$ cat config.mk
export PLATFORM = ihp-sg13g2
export DESIGN_NAME = rob_commit_unit_flat
export DESIGN_NICKNAME = d
export VERILOG_FILES = /design/src/rtl/rob_commit_unit_if.sv /design/src/rtl/rob_commit_unit.sv /design/src/flat_wrapper.sv
export SDC_FILE = /design/constraint.sdc
export NUM_CORES = 2
export LEC_CHECK = 0
export BUFFER_PORTS_ARGS = -buffer_cell sg13g2_buf_2
export CORE_MARGIN = 20
export CORE_UTILIZATION = 45
export CTS_CLUSTER_SIZE = 4
export DETAILED_ROUTE_END_ITERATION = 6
export PLACE_DENSITY = 0.62
export SYNTH_ARGS = -nofsm -noshare
export SYNTH_HDL_FRONTEND = slang
export SYNTH_SLANG_ARGS = --single-unit
$ cat constraint.sdc
create_clock -name clk -period 3.5 [get_ports clk]
set_input_delay 1.05 -clock clk [delete_from_list [all_inputs] [get_ports clk]]
set_output_delay 1.05 -clock clk [all_outputs]
set_load 0.01 [all_outputs]
$ cat src/rtl/rob_commit_unit_if.sv
// Reorder-buffer port bundle: allocation, CDB writeback, operand query,
// commit to the register file and rollback. The ROB side is the master modport.
interface rob_commit_unit_if #(
    parameter int ID_W = 5
) ();
    logic            alloc_valid;
    logic [4:0]      alloc_rd;
    logic            alloc_is_branch;
    logic [ID_W-1:0] alloc_id;
    logic            rob_full;

    logic            cdb_valid;
    logic [ID_W-1:0] cdb_id;
    logic [31:0]     cdb_value;
    logic            cdb_mispredict;
    logic [31:0]     cdb_target;

    logic [ID_W-1:0] qry_id;
    logic            qry_ready;
    logic [31:0]     qry_value;

    logic            commit_valid;
    logic [4:0]      commit_rd;
    logic [31:0]     commit_value;
    logic [ID_W-1:0] commit_id;

    logic            rollback_signal;
    logic [31:0]     rollback_pc;

    modport master (
        input  alloc_valid, alloc_rd, alloc_is_branch,
        output alloc_id, rob_full,
        input  cdb_valid, cdb_id, cdb_value, cdb_mispredict, cdb_target,
        input  qry_id,
        output qry_ready, qry_value,
        output commit_valid, commit_rd, commit_value, commit_id,
        output rollback_signal, rollback_pc
    );

    modport slave (
        output alloc_valid, alloc_rd, alloc_is_branch,
        input  alloc_id, rob_full,
        output cdb_valid, cdb_id, cdb_value, cdb_mispredict, cdb_target,
        output qry_id,
        input  qry_ready, qry_value,
        input  commit_valid, commit_rd, commit_value, commit_id,
        input  rollback_signal, rollback_pc
    );
endinterface

$ cat src/rtl/rob_commit_unit.sv
// In-order reorder buffer: allocate, capture CDB results, retire in program order,
// flush on a committed mispredict. Optional ROB_CDB_BYPASS_EN forwards CDB to queries.
module rob_commit_unit #(
    parameter int ROB_SIZE = 16,
    parameter int ID_W     = 5
) (
    input  logic clk,
    input  logic rst,
    input  logic rdy,
    rob_commit_unit_if.master rob
);
    localparam int IDX_W = $clog2(ROB_SIZE);

    // Handshake: alloc_valid is accepted on an edge where rob_full is low and no
    // flush is pending; commit_valid and rollback_signal are one-cycle pulses with
    // no back-pressure, and their data fields are meaningful only while they are high.
    logic [ROB_SIZE-1:0] busy, ready, is_branch, mispredict;
    logic [4:0]          rd_q     [ROB_SIZE];
    logic [31:0]         value_q  [ROB_SIZE];
    logic [31:0]         target_q [ROB_SIZE];
    logic [IDX_W-1:0]    head, tail;
    logic [IDX_W:0]      count;
    logic                flush_pending;
    logic [31:0]         flush_pc;

    logic             do_alloc, do_commit, cdb_hit;
    logic             cdb_in_range, qry_in_range;
    logic [IDX_W-1:0] cdb_idx, qry_idx;

    assign rob.rob_full = (count == (IDX_W+1)'(ROB_SIZE));
    assign rob.alloc_id = ID_W'(tail) + ID_W'(1);

    assign cdb_in_range = (rob.cdb_id != '0) && (rob.cdb_id <= ID_W'(ROB_SIZE));
    assign qry_in_range = (rob.qry_id != '0) && (rob.qry_id <= ID_W'(ROB_SIZE));
    assign cdb_idx      = IDX_W'(rob.cdb_id - ID_W'(1));
    assign qry_idx      = IDX_W'(rob.qry_id - ID_W'(1));

    // Full is judged on the registered count, so a same-cycle retire never frees a slot.
    assign do_alloc  = rob.alloc_valid && !rob.rob_full && !flush_pending;
    assign do_commit = busy[head] && ready[head] && !flush_pending;
    assign cdb_hit   = rob.cdb_valid && cdb_in_range && busy[cdb_idx] && !flush_pending;

    always_ff @(posedge clk) begin
        if (rst) begin
            busy            <= '0;
            ready           <= '0;
            is_branch       <= '0;
            mispredict      <= '0;
            for (int i = 0; i < ROB_SIZE; i++) begin
                rd_q[i]     <= '0;
                value_q[i]  <= '0;
                target_q[i] <= '0;
            end
            head            <= '0;
            tail            <= '0;
            count           <= '0;
            flush_pending   <= 1'b0;
            flush_pc        <= '0;
            rob.commit_valid    <= 1'b0;
            rob.commit_rd       <= '0;
            rob.commit_value    <= '0;
            rob.commit_id       <= '0;
            rob.rollback_signal <= 1'b0;
            rob.rollback_pc     <= '0;
        end else if (rdy) begin
            rob.commit_valid    <= 1'b0;
            rob.rollback_signal <= 1'b0;
            if (flush_pending) begin
                rob.rollback_signal <= 1'b1;
                rob.rollback_pc     <= flush_pc;
                busy          <= '0;
                ready         <= '0;
                head          <= '0;
                tail          <= '0;
                count         <= '0;
                flush_pending <= 1'b0;
            end else begin
                if (cdb_hit) begin
                    ready[cdb_idx]      <= 1'b1;
                    value_q[cdb_idx]    <= rob.cdb_value;
                    mispredict[cdb_idx] <= rob.cdb_mispredict;
                    target_q[cdb_idx]   <= rob.cdb_target;
                end
                if (do_commit) begin
                    rob.commit_valid <= 1'b1;
                    rob.commit_rd    <= rd_q[head];
                    rob.commit_value <= value_q[head];
                    rob.commit_id    <= ID_W'(head) + ID_W'(1);
                    busy[head]       <= 1'b0;
                    head             <= head + 1'b1;
                    if (is_branch[head] && mispredict[head]) begin
                        flush_pending <= 1'b1;
                        flush_pc      <= target_q[head];
                    end
                end
                if (do_alloc) begin
                    busy[tail]       <= 1'b1;
                    ready[tail]      <= 1'b0;
                    rd_q[tail]       <= rob.alloc_rd;
                    is_branch[tail]  <= rob.alloc_is_branch;
                    mispredict[tail] <= 1'b0;
                    tail             <= tail + 1'b1;
                end
                case ({do_alloc, do_commit})
                    2'b10:   count <= count + 1'b1;
                    2'b01:   count <= count - 1'b1;
                    default: count <= count;
                endcase
            end
        end
    end

    always_comb begin
        rob.qry_ready = 1'b0;
        rob.qry_value = '0;
        if (qry_in_range && busy[qry_idx]) begin
`ifdef ROB_CDB_BYPASS_EN
            if (rob.cdb_valid && (rob.cdb_id == rob.qry_id) && !flush_pending) begin
                rob.qry_ready = 1'b1;
                rob.qry_value = rob.cdb_value;
            end else
`endif
            if (ready[qry_idx]) begin
                rob.qry_ready = 1'b1;
                rob.qry_value = value_q[qry_idx];
            end
        end
    end
endmodule

$ cat src/flat_wrapper.sv
// flat-port wrapper written by rule: the top's interface ports become plain ports
module rob_commit_unit_flat 
#(
    parameter int ROB_SIZE = 16,
    parameter int ID_W     = 5
)
  (clk, rst, rdy, rob_alloc_valid, rob_alloc_rd, rob_alloc_is_branch, rob_alloc_id, rob_rob_full, rob_cdb_valid, rob_cdb_id, rob_cdb_value, rob_cdb_mispredict, rob_cdb_target, rob_qry_id, rob_qry_ready, rob_qry_value, rob_commit_valid, rob_commit_rd, rob_commit_value, rob_commit_id, rob_rollback_signal, rob_rollback_pc);
  rob_commit_unit_if #(.ID_W(ID_W)) rob_i ();
  input  logic clk;
  input  logic rst;
  input  logic rdy;
  input wire logic [$bits(rob_i.alloc_valid)-1:0] rob_alloc_valid;
  input wire logic [$bits(rob_i.alloc_rd)-1:0] rob_alloc_rd;
  input wire logic [$bits(rob_i.alloc_is_branch)-1:0] rob_alloc_is_branch;
  output wire logic [$bits(rob_i.alloc_id)-1:0] rob_alloc_id;
  output wire logic [$bits(rob_i.rob_full)-1:0] rob_rob_full;
  input wire logic [$bits(rob_i.cdb_valid)-1:0] rob_cdb_valid;
  input wire logic [$bits(rob_i.cdb_id)-1:0] rob_cdb_id;
  input wire logic [$bits(rob_i.cdb_value)-1:0] rob_cdb_value;
  input wire logic [$bits(rob_i.cdb_mispredict)-1:0] rob_cdb_mispredict;
  input wire logic [$bits(rob_i.cdb_target)-1:0] rob_cdb_target;
  input wire logic [$bits(rob_i.qry_id)-1:0] rob_qry_id;
  output wire logic [$bits(rob_i.qry_ready)-1:0] rob_qry_ready;
  output wire logic [$bits(rob_i.qry_value)-1:0] rob_qry_value;
  output wire logic [$bits(rob_i.commit_valid)-1:0] rob_commit_valid;
  output wire logic [$bits(rob_i.commit_rd)-1:0] rob_commit_rd;
  output wire logic [$bits(rob_i.commit_value)-1:0] rob_commit_value;
  output wire logic [$bits(rob_i.commit_id)-1:0] rob_commit_id;
  output wire logic [$bits(rob_i.rollback_signal)-1:0] rob_rollback_signal;
  output wire logic [$bits(rob_i.rollback_pc)-1:0] rob_rollback_pc;
  assign rob_i.alloc_valid = rob_alloc_valid;
  assign rob_i.alloc_rd = rob_alloc_rd;
  assign rob_i.alloc_is_branch = rob_alloc_is_branch;
  assign rob_alloc_id = rob_i.alloc_id;
  assign rob_rob_full = rob_i.rob_full;
  assign rob_i.cdb_valid = rob_cdb_valid;
  assign rob_i.cdb_id = rob_cdb_id;
  assign rob_i.cdb_value = rob_cdb_value;
  assign rob_i.cdb_mispredict = rob_cdb_mispredict;
  assign rob_i.cdb_target = rob_cdb_target;
  assign rob_i.qry_id = rob_qry_id;
  assign rob_qry_ready = rob_i.qry_ready;
  assign rob_qry_value = rob_i.qry_value;
  assign rob_commit_valid = rob_i.commit_valid;
  assign rob_commit_rd = rob_i.commit_rd;
  assign rob_commit_value = rob_i.commit_value;
  assign rob_commit_id = rob_i.commit_id;
  assign rob_rollback_signal = rob_i.rollback_signal;
  assign rob_rollback_pc = rob_i.rollback_pc;
  rob_commit_unit #(.ROB_SIZE(ROB_SIZE), .ID_W(ID_W)) u_core (.clk(clk), .rst(rst), .rdy(rdy), .rob(rob_i));
endmodule
==> flow_summary.yaml <==
status:
  status: "finished with violations"
  failed_checks: "max-fanout violations"
cells_and_area:
  design_area_um2: 156300
  layout_common_cells: "nand2_1 (2,370), dfrbpq_1 (1,290), tiehi (1,290)"
  final_common_cell: "nand2_1"
  fin_nets: 9079
  drive_gt1_share_pct: 9.488
  multi_input_area_um2: 54090
  post-route-util_pct: 56.86
  seq_area_um2: 63200
  syn_to_final_growth_pct: 24.93
  nFillCells: 14134
power:
  leakage_uw: 8.469
  vdd.ir_drop.worst_mv: 25.91
  power_density_nw_per_um2: 284.8
  fin_total_pwr_uw: 44530
floorplanning:
  initial_core_util_pct: 45.51
  num_rows: 138
  fp.coreArea_um2: 274900
  dieArea_um2: 321900
  die_h_um: 567.3
  fp.dieW_um: 567.3
  pin_count: 201
  tap_cells: 0
critical_path:
  r2r_end: "u_core.flush_pc[26]"
  path_class: "in2out"
  worstPathArrival_ns: 2.37
  path_common_cell: "buf_2"
  crit_chain: "buf_2, buf_2, mux4_1, o21ai_1, o21ai_1, a21o_1, buf_4, nor2_2, buf_2, buf_2"
  ff2ff_path_depth: 11
  cp-start-kind: "primary input"
  r2r_setup_slack_ns: 0.75
  crit_path_max_fanout: 7
  cp.required_ns: 2.45
  max_stage_delay_ns: 0.23
  endpoint_kind: "output port"
  path_buf_inv: 5
  slowest_stage: "mux4_1"
  rr_startpoint: "u_core.head[2]"
  critPathTopFamily: "buffers and inverters"
clock_network:
  clkTransAtPathRegs_ns: 0.02
  root_buffer: "buf_16"
  cts_max_path_buffers: 4
  cts_tree: "built"
  cts_max_level: 6
  ctsHoldBuffers: 0
  cts_buffers: 404
  postCtsSetupBuffers: 0
  numClockSinks: 1290
  clock_latency_ns: 0.46
route:
  routedWlPerCell_um: 31.90
  viasPerCell: 6.059
  antenna_left: 0
  drt_iter0_drc: 3013
  vias: 54559
  drt_pass1_iterations: 5
  drt_wl_total_um: 287200
  drc: 0
synth:
  seq_area_frac_synth_pct: 50.50
  syn_avg_cell_area_um2: 18.34
  yosys_warnings: 1
  syn_inst: 6824
  syn_area_um2: 125100
  synth_cell_types: 34
  ys_ff_latch: 1290
min_path:
  hp-class: "reg2reg"
  min_path_cells: 2
  hold_end: "u_core.ready[11]"
  hp-start: "u_core.ready[11]"
place:
  dp_hpwl_um: 217500
  port_buffers: 200
  gp_congestion: 0.4976
  placed_cell_area_um2: 137500
job:
  drv_cap: 0
sta:
  slew_viol_final: 0
  setup_viol: 0
  tightest_slew_ns: 0.8764
  drv_fanout: 2
  rsz0062_at_grt: "true"
  final_hold_viol_count: 0
  clock_skew_ns: 0.03289
  post-route-min-period_ns: 3.421
  slew_headroom_pct: 65.05
  fin_crit_sh_pct: 97.75
  fmax_mhz: 292.3
grt:
  grt_max_degree: 17
  grt_pass1_wl_um: 427000
  grt_usage_pct: 11.25
  grt-ovfl-total: 0
  grt_pass1_vias: 55667
  antenna_found_initial: 4
==> cells by family after synthesis <==
kind of cell              count (synthesis)  synth area share [%]
and+or+nand+nor                        2776                 16.77
AOI/OAI and AO/OA                      1320                 9.694
DFF                                    1290                 50.50
buffers and inverters                   831                 6.274
muxes                                   596                 16.63
xor gates and xnor gates                 10                0.1160
other                                     1              0.005800
==> registers in the layout, summed over array words and instances, names as in the netlist <==
register                    flops
u_core.rob.rollback_signal      1
u_core.rd_q                    80
u_core.value_q                512
u_core.rob.commit_valid         1
u_core.flush_pc                32
u_core.tail                     4
u_core.rob.commit_rd            5
u_core.is_branch               16
u_core.rob.commit_value        32
u_core.head                     4
u_core.rob.rollback_pc         32
u_core.rob.commit_id            5
u_core.flush_pending            1
u_core.count                    5
u_core.mispredict              16
u_core.target_q               512
u_core.busy                    16
u_core.ready                   16
==> worst min-delay path, stage by stage, from the launching register on <==
cell and delay [ns]:
dfrbpq_1 0.17, a21oi_1 0.04, nor2b_1 0.03
==> worst max path at each step <==
stage | cells after the start | slack (ns) | from | endpoint
2_1_floorplan | 7 | 0.23 | rob_qry_id[1] | rob_qry_value[10]
3_3_place_gp | 10 | -0.06 | rob_qry_id[1] | rob_qry_value[10]
3_5_place_dp | 14 | -0.10 | rob_cdb_id[0] | u_core.value_q[5][22]
4_1_cts | 10 | -0.0005 | rob_qry_id[1] | rob_qry_value[3]
5_1_grt | 10 | -0.006 | rob_qry_id[1] | rob_qry_value[10]
6_report | 10 | 0.08 | rob_qry_id[1] | rob_qry_value[1]
==> synthesized netlist by cell type, drive strengths merged <==
cell       n  share of area (%)
a21oi    250                1.8
or4        4              0.046
a221oi    14               0.16
a22oi     21               0.18
nand2b    53               0.38
or3        2              0.020
nand4      9              0.078
o21ai   1025                7.4
xnor2     10               0.12
dfrbpq  1290                 51
and4       1              0.012
mux4     501                 15
and2      31               0.22
nor3      41               0.31
buf      780                6.1
nor2b    109               0.79
and3       3              0.030
inv       51               0.22
mux2      95                1.4
tiehi      1             0.0058
nor2      77               0.46
a21o      10               0.10
nand3     40               0.29
nand2   2371                 14
nor4      23               0.29
or2       12              0.087
==> report_power, final <==
group / internal (uW) / switching, uW
sequential: 20100 / 19.7
clock: 17100 / 6270
combinational: 372 / 702
total: 37500 / 6990
==> stage by stage <==
step	setup TNS, ns	setup WS [ns]	hold WS [ns]	instances
floorplan	0	0.2303	0.2617	8113
global placement	-0.2316	-0.06247	0.2752	8587
detailed placement	-2.197	-0.1044	0.2779	8587
CTS	-0.0005069	-0.0005069	0.2822	9001
global route	-0.005514	-0.005514	0.2995	9003
finish	0	0.07870	0.2822	9004
==> routing by layer <==
layer   vias up  track usage, %  wire (um)
Metal1    27985               -          -
Metal2    25357           26.40     144900
Metal3     1203           19.15     133700
Metal4       14         0.09194       8497
Metal5        -               0        177
==> cell type report <==
cell class | count | area share (%)
clock buffers | 413 | 11.98
tie cells | 1290 | 5.989
clock inverters | 1 | 0.004643
repair buffers | 1254 | 6.806
multi-input cells | 4702 | 34.60
flip-flops and latches | 1290 | 40.43
diodes | 3 | 0.01045
inverters | 51 | 0.1776
==> repair_timing <==
action / CTS / global route
pin swaps: 0 / 2
setup endpoints to repair: 3 / 6
hold endpoints to repair: 0 / 0
gates resized for setup: 5 / 8
gates cloned: 0 / 0
(Power assumes the default switching activity.)
